**config.mk**
```make
export PLATFORM = asap7
export DESIGN_NAME = cavlc_bitstream_packer
export DESIGN_NICKNAME = d
export VERILOG_FILES = /design/src/rtl/cavlc_bitstream_packer.sv
export SDC_FILE = /design/constraint.sdc
export NUM_CORES = 1
export LEC_CHECK = 0
export BUFFER_PORTS_ARGS = -buffer_cell BUFx2_ASAP7_75t_R
export CORE_MARGIN = 1
export CORE_UTILIZATION = 55
export CORNER = TC
export DETAILED_ROUTE_END_ITERATION = 7
export GPL_ROUTABILITY_DRIVEN = 0
export PLACE_DENSITY = 0.9
export SETUP_SLACK_MARGIN = 2.0
export SYNTH_ARGS = -nofsm -noshare
export SYNTH_HDL_FRONTEND = slang
export SYNTH_SLANG_ARGS = --single-unit
```
**constraint.sdc**
```tcl
# times in ps, capacitances in fF
create_clock -name clk -period 355 [get_ports clk]
set_input_delay 17.75 -clock clk [delete_from_list [all_inputs] [get_ports clk]]
set_output_delay 17.75 -clock clk [all_outputs]
set_load 2 [all_outputs]
```
**src/rtl/cavlc_bitstream_packer.sv**
```systemverilog
// -----------------------------------------------------------------------------
// cavlc_bitstream_packer
//
// Packs variable-length CAVLC codewords (coeff_token, trailing-ones signs,
// level prefix/suffix, total_zeros, run_before) MSB-first into fixed OUT_W-bit
// words for the NAL/RBSP writer. A flush drains every complete word, pads the
// final partial word with PAD_BIT and marks it with word_last.
//
// Ports
//   clk         system clock
//   reset       synchronous, active-high reset
//   code_valid  codeword present
//   code_ready  packer can accept a codeword this cycle
//   code_bits   codeword, right-aligned; bits at or above code_len ignored
//   code_len    codeword length 0..16 (17..31 are treated as 16)
//   flush       single-cycle request to drain and pad
//   word_valid  output word present
//   word_ready  downstream accepts the word
//   word_data   packed word, first bit in the MSB
//   word_last   qualifies the final, padded word of a flush
//   flush_done  one-cycle pulse when the flush completes
//   fill_level  bits held in the accumulator
// -----------------------------------------------------------------------------
module cavlc_bitstream_packer #(
    parameter int OUT_W   = 16,
    parameter bit PAD_BIT = 1'b0
) (
    input  logic             clk,
    input  logic             reset,
    input  logic             code_valid,
    output logic             code_ready,
    input  logic [OUT_W-1:0] code_bits,
    input  logic [4:0]       code_len,
    input  logic             flush,
    output logic             word_valid,
    input  logic             word_ready,
    output logic [OUT_W-1:0] word_data,
    output logic             word_last,
    output logic             flush_done,
    output logic [4:0]       fill_level
);

    localparam int ACC_W  = 2 * OUT_W;
    localparam int FILL_W = $clog2(ACC_W + 1);

    typedef logic [FILL_W-1:0] fill_t;

    localparam fill_t WORD_BITS = fill_t'(OUT_W);
    localparam fill_t FILL_MAX  = fill_t'(31);

    typedef enum logic [1:0] {
        RUN,
        DRAIN,
        PAD,
        DONE
    } state_t;

    state_t            state;
    state_t            state_next;

    // Valid bits live at acc[ACC_W-1 -: fill]; everything below is zero.
    logic [ACC_W-1:0]  acc;
    logic [ACC_W-1:0]  acc_next;
    logic [ACC_W-1:0]  acc_shifted;
    logic [ACC_W-1:0]  code_placed;
    fill_t             fill;
    fill_t             fill_next;
    fill_t             fill_shifted;
    fill_t             len_c;
    fill_t             align_shift;

    // Held low during reset so code_ready first rises the cycle after
    // reset is released, even though the state register already reads RUN.
    logic              ready_en;

    logic              out_free;
    logic              accept;
    logic              emit;
    logic              load_pad;

    logic [OUT_W-1:0]  code_aligned;
    logic [OUT_W-1:0]  pad_mask;
    logic [OUT_W-1:0]  pad_word;

    // -------------------------------------------------------------------------
    // Handshake qualifiers
    // -------------------------------------------------------------------------
    assign out_free   = !word_valid || word_ready;
    // fill <= OUT_W guarantees fill + len never exceeds the accumulator.
    assign code_ready = ready_en && (state == RUN) && (fill <= WORD_BITS);
    assign accept     = code_valid && code_ready;

    // The port is five bits wide; a completely full accumulator reads as 31.
    assign fill_level = (fill > FILL_MAX) ? 5'd31 : 5'(fill);

    // -------------------------------------------------------------------------
    // Next-state and control
    // -------------------------------------------------------------------------
    // NOTE: every signal written here gets a default first, so no path can
    // leave one unassigned and infer a latch.
    always_comb begin
        state_next = state;
        emit       = 1'b0;
        load_pad   = 1'b0;
        flush_done = 1'b0;

        unique case (state)
            RUN: begin
                emit = (fill >= WORD_BITS) && out_free;
                // A code accepted alongside flush is still appended below.
                if (flush) begin
                    state_next = DRAIN;
                end
            end

            DRAIN: begin
                if (fill >= WORD_BITS) begin
                    emit = out_free;
                end else if (out_free) begin
                    state_next = (fill != '0) ? PAD : DONE;
                end
            end

            PAD: begin
                if (out_free) begin
                    load_pad   = 1'b1;
                    state_next = DONE;
                end
            end

            DONE: begin
                // Completion waits for the last word to be handshaken.
                if (!word_valid) begin
                    flush_done = 1'b1;
                    state_next = RUN;
                end
            end

            default: state_next = RUN;
        endcase
    end

    // -------------------------------------------------------------------------
    // Accumulator datapath
    // -------------------------------------------------------------------------
    always_comb begin
        if (int'(code_len) > OUT_W) begin
            len_c = WORD_BITS;
        end else begin
            len_c = fill_t'(code_len);
        end

        // Left-aligning the code in an OUT_W field discards the ignored upper
        // bits; len 0 shifts everything out and appends nothing.
        align_shift  = WORD_BITS - len_c;
        code_aligned = code_bits << align_shift;

        // The outgoing word is removed before the new code is appended, so
        // the code lands directly below whatever remains.
        acc_shifted  = emit ? (acc << OUT_W) : acc;
        fill_shifted = emit ? (fill - WORD_BITS) : fill;
        code_placed  = {code_aligned, {OUT_W{1'b0}}} >> fill_shifted;

        acc_next  = acc_shifted;
        fill_next = fill_shifted;
        if (accept) begin
            acc_next  = acc_shifted | code_placed;
            fill_next = fill_shifted + len_c;
        end
        if (load_pad) begin
            acc_next  = '0;
            fill_next = '0;
        end

        // Only reached with fill < OUT_W: mask covers the unused LSBs.
        pad_mask = {OUT_W{1'b1}} >> fill;
        if (PAD_BIT) begin
            pad_word = acc[ACC_W-1 -: OUT_W] | pad_mask;
        end else begin
            pad_word = acc[ACC_W-1 -: OUT_W] & ~pad_mask;
        end
    end

    // -------------------------------------------------------------------------
    // State, accumulator and output register
    // -------------------------------------------------------------------------
    // NOTE: sequential state uses non-blocking assignments so every register
    // samples the pre-edge values, independent of statement order.
    always_ff @(posedge clk) begin
        if (reset) begin
            state      <= RUN;
            acc        <= '0;
            fill       <= '0;
            ready_en   <= 1'b0;
            word_valid <= 1'b0;
            word_data  <= '0;
            word_last  <= 1'b0;
        end else begin
            state    <= state_next;
            acc      <= acc_next;
            fill     <= fill_next;
            ready_en <= 1'b1;

            // A word is only loaded when the register is free, so an
            // unaccepted word is held stable until word_ready.
            if (emit) begin
                word_data  <= acc[ACC_W-1 -: OUT_W];
                word_valid <= 1'b1;
                word_last  <= 1'b0;
            end else if (load_pad) begin
                word_data  <= pad_word;
                word_valid <= 1'b1;
                word_last  <= 1'b1;
            end else if (word_ready) begin
                word_valid <= 1'b0;
                word_last  <= 1'b0;
            end
        end
    end

endmodule

```
==> results of run 1 <==
[power groups by stage]
stage	combinational, mW	clock (mW)	sequential, mW
after global routing	0.316	0.175	0.234
after detailed placement	0.300	0	0.241
after global placement	0.294	0	0.241
final	0.306	0.169	0.233
after CTS	0.302	0.167	0.233
after floorplan	0.242	0	0.239
[final timing paths]
kind	slack (ps)	endpoint	cells after the start
setup / recovery	10	acc[2]$_SDFF_PP0_	8
hold / removal	8	state[0]$_SDFFE_PP0P_	3
setup reg to reg	10	acc[2]$_SDFF_PP0_	8
hold reg to reg	68	acc[0]$_SDFF_PP0_	2
[final cells by class]
class	instances	area share, %
inverter	60	3.23
sequential	59	20.8
clock inverter	2	0.176
tap	84	2.97
timing repair buffer	114	11.4
clock buffer	14	2.14
multi-input combinational	464	59.2
[cell usage after synthesis, drive strengths merged (4+ instances only)]
library cell,count
OAI21,6
AO21,38
NAND2,27
AO22,16
BUF,47
AND4,8
OA211,29
DFFHQN,59
NOR2,25
OR3,41
AO221,19
AO32,35
AND2,54
OA22,9
AO211,5
AND3,47
AO33,5
AOI21,4
OR2,14
INV,60
OR4,11
OA21,52
[layout by cell type, fill, tap and decap left out, types with 4 or more instances in the layout]
| cell type | count |
|---|---|
| AO21x1 | 38 |
| OAI21x1 | 6 |
| AO221x1 | 19 |
| NOR2x1 | 25 |
| AOI21x1 | 4 |
| OR3x1 | 41 |
| BUFx3 | 57 |
| INVx1 | 57 |
| AO22x1 | 15 |
| AND2x2 | 54 |
| AND4x1 | 8 |
| BUFx6f | 4 |
| OR2x2 | 14 |
| NAND2x1 | 26 |
| OA211x2 | 29 |
| OA21x2 | 52 |
| BUFx4 | 9 |
| AO211x2 | 5 |
| BUFx2 | 53 |
| AO33x2 | 5 |
| OA22x2 | 9 |
| DFFHQNx1 | 59 |
| OR4x1 | 11 |
| AND3x1 | 47 |
| AO32x1 | 35 |
[logic make-up after synthesis]
family          after synthesis  share of synthesized area (%)
fa+ha+maj                     5                           1.21
buf+inv                     107                           8.61
compound gates              227                           37.5
simple gates                232                           28.9
flops                        59                           23.8
[flip-flops by register name (all words and copies together), names as in the netlist]
name / flops
fill: 6
state: 2
word_data: 16
ready_en: 1
word_valid: 1
acc: 32
word_last: 1
[critical path: cells and delay by family (launching register included)]
| kind | cells | cell delay (ps) |
|---|---|---|
| and+or+nand+nor | 4 | 130 |
| AOI/OAI and AO/OA | 4 | 133 |
| DFF | 1 | 67 |
[routing by layer]
layer / wire (um) / GRT usage [%] / vias to the layer above
M7: 0 / 0 / -
M6: 4 / 0 / 0
M5: 42 / 2.10 / 2
M4: 231 / 3.14 / 64
M3: 930 / 26.9 / 601
M2: 559 / 24.9 / 3458
M1: - / - / 2498
[per-stage QoR]
stage	area [um2]	instances	utilization [%]	total power [mW]
after detailed placement	80.5	778	62.3	0.541
after floorplan	72.5	630	-	0.481
after global placement	80.5	778	62.3	0.535
after CTS	82.6	797	63.9	0.702
after global routing	82.6	797	63.9	0.724
final	82.6	797	63.9	0.707
[timing repair]
action,CTS,global route
setup buffers,0,0
gates resized for setup,0,1
hold endpoints to repair,11,0
hold buffers,3,0
endpoints found under the setup margin,0,1
==> impl_metrics.yaml, run 1 <==
clocking:
  cts_tree: "done"
  clk_pin_slew_ps: 20
  htreeDepth: 3
  root_buffer: "BUFx4"
  clock_latency_ps: 63
  numCtsBuffers: 9
  cts.sinks: 59
  clk_path_buf_depth: 2
sta:
  hold_violations: 0
  setup_viol: 0
  skew_ps: 4.31
  rsz0062_at_grt: "no"
  layout_setup_ws_ps: 9.53
  fmax_mhz: 2890
  setup-tns-final_ps: 0
  max-slew-margin-rel_pct: 66.7
  finalMaxSlewViolations: 0
  tightest_slew_ps: 107
  fin_crit_sh_pct: 97.3
  finalCriticalPeriod_ps: 345
  hold_ws_ps: 7.57
setup_path:
  cpMaxStageDelayCell: "DFFHQNx1"
  critical_path_class: "flop to flop"
  worstPathArrival_ps: 396
  cp-start-kind: "flop"
  endpoint_kind: "flop"
  cp-startpoint: "word_valid$_SDFFE_PP0P_"
  worstReg2RegStart: "word_valid$_SDFFE_PP0P_"
  slowest_delay_ps: 67
  cp_max_fo: 9
  worstPathRequired_ps: 405
  cpMostUsedCell: "AND2x2"
  cp_cell_sequence: "OR2x2 > AND2x2 > NAND2x2 > AO21x1 > AND2x2 > AO32x1 > AO211x2 > OA211x2"
place:
  portBuffers: 50
  pre_cts_slack_ps: -29.8
  dpl.hpwl_um: 1380
power_and_ir_drop:
  switching_share_pct: 34.7
  p_seq_share_pct: 32.9
  clkPwrFrac_pct: 23.9
  power_leakage_nw: 78.8
  p_int_uw: 462
  power_density_nw_per_um2: 8560
  combPwrFrac_pct: 43.2
  max-vdd-ir-drop_v: 0.00287
  switchingPower_uw: 245
cells_and_area:
  num_antenna_cells: 0
  multi_input_area_um2: 48.9
  drive_gt1_share_pct: 43.9
  synthToLayoutAreaGrowth_pct: 14.2
  layout.nets: 737
  n_fill_cell: 653
  seq_area_um2: 17.2
detailed_routing:
  drc_errors: 0
  ant_nets: 0
  wl_per_cell_um: 2.22
  vias: 6623
  dr.pass1.iters: 4
  drt_wl_total_um: 1770
  routed_via_density: 8.31
  drt_iter0_drc: 255
die:
  ios: 51
  die_x_um: 13.5
  start_util_pct: 56.0
  core_region_area_um2: 129
  dieArea_um2: 181
  fp.dieH_um: 13.5
  rows: 42
yosys:
  yosysTopAreaCellShare_pct: 23.8
  syn-num-nets: 659
  synth-main-ff-cell: "DFFHQNx1"
  synth-seq-cells: 59
  synth_warnings: 1
  yosys.area.top_type: "DFFHQNx1"
  ys_seq_area_share_pct: 23.8
  synth_area_leaders: "DFFHQNx1, OA21x2, AND2x2"
  synth_area_per_cell_um2: 0.115
  ys_types: 36
  async_flop_share_pct: 0
  synthCells: 630
  synth_area_um2: 72.3
hold_path:
  hold_start: "flush"
  min-delay-path-class: "primary input to flop"
grt:
  grt_start_max_net_pins: 33
  grt_pass1_vias: 5910
  grt_pass1_wl_um: 2810
  overflow: 0
  grt_usage_pct: 11.9
run_status:
  status: "finished clean"
flow_run:
  drv_cap: 0
Note: power is estimated with default switching activity, not from simulation.
==> run 2: changes to the inputs <==
--- a/config.mk
+++ b/config.mk
@@ -6,6 +6,7 @@
 export NUM_CORES = 1
 export LEC_CHECK = 0
 export BUFFER_PORTS_ARGS = -buffer_cell BUFx2_ASAP7_75t_R
+export CORE_ASPECT_RATIO = 1.75
 export CORE_MARGIN = 1
 export CORE_UTILIZATION = 55
 export CORNER = TC
==> run 2 against run 1 <==
Net effect:
- core utilization up 0.59 points
- sequential power barely moved
- clock-buffer cell count rose by 1
- cell area is 0.21% higher
- non-clock buffer count is 5 lower
- die area grew 1.0%
- clock skew fell by 0.59 ps
- critical path type unchanged
- critical endpoint is now acc[11]$_SDFF_PP0_
==> impl_metrics.yaml, run 2 (synthesized netlist as in run 1, its figures left out) <==
run_status:
  status: "finished clean"
place:
  dpl.hpwl_um: 1440
  portBuffers: 50
  placed_area_um2: 80.8
  dp_cells: 799
  pre_cts_slack_ps: -40.9
clocking:
  root_buffer: "BUFx4"
  numCtsBuffers: 9
  htreeDepth: 3
  clock_latency_ps: 62
  cts_tree: "done"
  clk_path_buf_depth: 2
  clk_pin_slew_ps: 20
  cts.sinks: 59
power_and_ir_drop:
  p_seq_share_pct: 33.7
  power_density_nw_per_um2: 8320
  switching_share_pct: 34.7
  combPwrFrac_pct: 44.2
  power_leakage_nw: 78.0
  switchingPower_uw: 239
  p_int_uw: 450
  clkPwrFrac_pct: 22.1
  max-vdd-ir-drop_v: 0.00321
  power.total_uw: 689
hold_path:
  min-delay-path-class: "primary input to flop"
  hold_start: "flush"
setup_path:
  cp-start-kind: "flop"
  endpoint_kind: "flop"
  cp-startpoint: "fill[2]$_SDFFE_PP0P_"
  worstPathArrival_ps: 402
  worstReg2RegStart: "fill[2]$_SDFFE_PP0P_"
  worstPathRequired_ps: 413
  critical_path_class: "flop to flop"
  cp_max_fo: 24
detailed_routing:
  routed_via_density: 7.96
  vias: 6506
  ant_nets: 0
  wl_per_cell_um: 2.20
  dr.pass1.iters: 4
  drc_errors: 0
  drt_wl_total_um: 1790
  drt_iter0_drc: 195
flow_run:
  drv_cap: 0
grt:
  grt_pass1_wl_um: 2830
  grt_pass1_vias: 6114
  busiest_layer: "M3"
  grt_use_m4_pct: 2.36
  overflow: 0
  grtUsagem3_pct: 28.1
  use_m2_pct: 19.8
  grt_start_max_net_pins: 36
  grt_usage_pct: 11.8
cells_and_area:
  post-route-cell-area_um2: 82.8
  synthToLayoutAreaGrowth_pct: 14.5
  layout.nets: 732
  final_cells: 817
  drive_gt1_share_pct: 43.4
  top_register: "acc"
  final_common_cell: "DFFHQNx1"
  layout_common_cells: "DFFHQNx1, INVx1, AND2x2"
  top_regs: "acc x32, word_data x16, fill x6"
  largest_reg_flops: 32
  num_antenna_cells: 0
  n_fill_cell: 621
sta:
  tightest_slew_ps: 109
  rsz0062_at_grt: "no"
  max-slew-margin-rel_pct: 66.0
  finalMaxSlewViolations: 0
  layout_setup_ws_ps: 11.6
  skew_ps: 3.72
  fin_crit_sh_pct: 96.7
  finalCriticalPeriod_ps: 343
  fmax_mhz: 2910
  setup-tns-final_ps: 0
  hold_violations: 0
  setup_viol: 0
die:
  start_util_pct: 56.4
  fp.dieH_um: 17.2
  dieArea_um2: 183
  rows: 55
  ios: 51
  die_x_um: 10.7
  core_region_area_um2: 128
run 2: cell types whose count changed in the layout (fill, tap and decap cells not counted), sizes merged:
| cell | change |
|---|---|
| BUF | -4 |
| INV | -2 |
run 2: metal layers:
| metal | vias to the layer above | wire, um |
|---|---|---|
| M1 | 2487 | - |
| M2 | 3420 | 485 |
| M3 | 509 | 1020 |
| M4 | 90 | 170 |
| M5 | 0 | 119 |
| M6 | 0 | 0 |
| M7 | - | 0 |
run 2: final cells by class:
type / instances / area (um2) / area share, %
Multi-Input combinational cell: 464 / 48.9 / 59.1
Clock buffer: 15 / 1.71 / 2.06
Tap cell: 110 / 3.21 / 3.87
Sequential cell: 59 / 17.2 / 20.8
Inverter: 60 / 2.67 / 3.22
Timing Repair Buffer: 109 / 9.05 / 10.9
run 2: critical path: stages, from the launching register on:
cell and delay, ps:
DFFHQNx1 56, BUFx3 44, INVx1 63, AND2x2 53, AND3x1 27, AO32x1 34
AO221x1 32, OA21x2 24
run 2: metrics by stage:
step / utilization [%] / hold WS (ps)
after CTS: 64.5 / 9.34
after floorplan: - / 24.8
after global placement: 63.0 / 58.4
after global routing: 64.5 / 8.53
final: 64.5 / 11.5
after detailed placement: 63.0 / 60.1
run 2: power by group through the flow:
stage | logic, mW | clock network, mW | registers [mW]
after floorplan | 0.242 | 0 | 0.239
after global routing | 0.314 | 0.158 | 0.233
after global placement | 0.293 | 0 | 0.240
after CTS | 0.300 | 0.152 | 0.232
after detailed placement | 0.298 | 0 | 0.240
final | 0.304 | 0.152 | 0.232
run 2: final timing paths:
check                          endpoint  slack (ps)  cells past startpoint
setup / recovery     acc[11]$_SDFF_PP0_          12                      7
hold / removal    state[0]$_SDFFE_PP0P_          12                      3
setup reg to reg     acc[11]$_SDFF_PP0_          12                      7
hold reg to reg       acc[0]$_SDFF_PP0_          69                      2
run 2: what timing repair did:
action | 4_1_cts | 5_1_grt
hold buffers | 3 | 0
endpoints found under the setup margin | 0 | 2
gates resized for setup | 0 | 1
hold endpoints to repair | 11 | 0
setup buffers | 0 | 0
==> run 3: changes to the inputs <==
--- a/config.mk
+++ b/config.mk
@@ -12,7 +12,9 @@
 export CORNER = TC
 export DETAILED_ROUTE_END_ITERATION = 7
 export GPL_ROUTABILITY_DRIVEN = 0
+export GPL_TIMING_DRIVEN = 1
 export PLACE_DENSITY = 0.9
+export RECOVER_POWER = 100
 export SETUP_SLACK_MARGIN = 2.0
 export SYNTH_ARGS = -nofsm -noshare
 export SYNTH_HDL_FRONTEND = slang
==> run 3 against run 2 <==
Net effect:
- die area stayed put
- power is 0.30% lower
- combinational power hardly changed
- core utilization is 0.17 points lower
- worst setup slack worse by 3.0 ps
- cell area is 0.26% lower
- sequential share of layout area is 0.055 points higher
- first-iteration DRC count is 15% higher
- maximum frequency is 0.85% lower
==> impl_metrics.yaml, run 3 (synthesized netlist as in run 1, its figures left out) <==
sta:
  finalCriticalPeriod_ps: 346
  tightest_slew_ps: 129
  finalMaxSlewViolations: 0
  hold_violations: 0
  hold_ws_ps: 11.3
  max-slew-margin-rel_pct: 59.8
  skew_ps: 3.60
  setup_viol: 0
  fmax_mhz: 2890
  rsz0062_at_grt: "no"
  fin_crit_sh_pct: 97.6
setup_path:
  path_depth: 6
  worstReg2RegStart: "state[1]$_SDFFE_PP0P_"
  worstRegToRegCells: 6
  reg2reg_slack_ps: 9
  worstPathRequired_ps: 413
  worstPathArrival_ps: 404
  endpoint_kind: "flop"
  slowest_delay_ps: 74
  critical_path_class: "flop to flop"
  cp_cell_sequence: "INVx1 > AND3x1 > NOR2x1 > BUFx2 > OA211x2 > AO21x1"
  cp_max_fo: 35
  cp-start-kind: "flop"
  cpMaxStageDelayCell: "DFFHQNx1"
  critPathCapture: "acc[21]$_SDFF_PP0_"
  crit_buf_inv: 2
  cp-startpoint: "state[1]$_SDFFE_PP0P_"
  r2r-end: "acc[21]$_SDFF_PP0_"
  cp_top_family: "buffers and inverters"
detailed_routing:
  routed_via_density: 8.00
  drt_iter0_drc: 225
  vias: 6540
  dr.pass1.iters: 6
  drc_errors: 0
  wl_per_cell_um: 2.20
  ant_nets: 0
  drt_wl_total_um: 1800
clocking:
  htreeDepth: 3
  clk_pin_slew_ps: 19
  cts_tree: "done"
  root_buffer: "BUFx4"
  clock_latency_ps: 62
  numCtsBuffers: 9
  clk_path_buf_depth: 2
  cts_setup_buffers: 0
  cts.sinks: 59
cells_and_area:
  layout.nets: 732
  top_register: "acc"
  num_antenna_cells: 0
  final_common_cell: "BUFx2"
  largest_reg_flops: 32
  n_fill_cell: 627
  drive_gt1_share_pct: 43.1
  layout_common_cells: "BUFx2, DFFHQNx1, INVx1"
  top_regs: "acc x32, word_data x16, fill x6"
  post-route-util_pct: 64.4
  synthToLayoutAreaGrowth_pct: 14.2
grt:
  grt_pass1_wl_um: 2830
  grt_usage_pct: 11.8
  grt_start_max_net_pins: 36
  grt_pass1_vias: 6114
  overflow: 0
die:
  rows: 55
  core_region_area_um2: 128
  die_x_um: 10.7
  start_util_pct: 56.4
  dieArea_um2: 183
  fp.dieH_um: 17.2
  ios: 51
place:
  portBuffers: 50
  dpl.hpwl_um: 1440
hold_path:
  min-delay-path-class: "primary input to flop"
flow_run:
  drv_cap: 0
power_and_ir_drop:
  power.total_uw: 687
  max-vdd-ir-drop_v: 0.00266
  power_density_nw_per_um2: 8320
  power_leakage_nw: 77.3
run_status:
  status: "finished clean"
-- run 3: cell count changes in the layout (fill, tap and decap cells not counted) --
cell / change
BUFx2: +10
AO22x2: -1
BUFx3: -10
AO22x1: +1
NAND2x1: +1
NAND2x2: -1
-- run 3: where the power goes --
group	internal (mW)	switching (mW)	leakage [nW]	total [mW]
combinational	0.143	0.159	62.2	0.302
clock	0.0826	0.0694	2.06	0.152
sequential	0.223	0.00970	13.0	0.232
-- run 3: worst min-delay path, delay by kind of cell --
kind	cells	cell delay (ps)
AOI/OAI and AO/OA	2	53
buffers and inverters	1	15
-- run 3: worst min path at each step --
stage / start / to / slack (ps) / cells past startpoint
floorplan: reset / state[1]$_SDFFE_PP0P_ / 25 / 2
global placement: reset / word_valid$_SDFFE_PP0P_ / 58 / 2
detailed placement: reset / word_valid$_SDFFE_PP0P_ / 60 / 2
CTS: flush / state[0]$_SDFFE_PP0P_ / 9 / 3
global route: flush / state[0]$_SDFFE_PP0P_ / 9 / 3
finish: flush / state[0]$_SDFFE_PP0P_ / 11 / 3
-- run 3: what timing repair did --
action,in CTS,in global routing
endpoints found under the setup margin,0,2
hold buffers,3,0
resized for setup,0,1
hold endpoints to repair,11,0
-- run 3: through the flow --
step           cell area, um2  instances  TNS (ps)  setup slack (ps)
2_1_floorplan            72.5        630     -13.3             -6.17
3_3_place_gp             80.8        799      -597             -32.1
3_5_place_dp             80.8        799      -815             -40.9
4_1_cts                  82.8        817         0              11.6
5_1_grt                  82.6        817         0              2.42
6_report                 82.6        817         0              8.70
-- run 3: final cells by class --
type / instances / area, um2 / share of cell area [%]
clock buffers: 15 / 1.71 / 2.07
inverters: 60 / 2.67 / 3.23
well taps: 110 / 3.21 / 3.88
flip-flops and latches: 59 / 17.2 / 20.8
multi-input cells: 464 / 48.9 / 59.2
repair buffers: 109 / 8.91 / 10.8
-- run 3: per-layer routing --
metal,global-route usage (%),share of wire [%],vias up,wire (um)
M6,0,0,0,0
M3,28.1,57,532,1030
M7,0,0,-,0
M1,-,-,2487,-
M4,2.36,9.7,91,175
M2,19.8,27,3430,479
M5,5.98,6.6,0,118
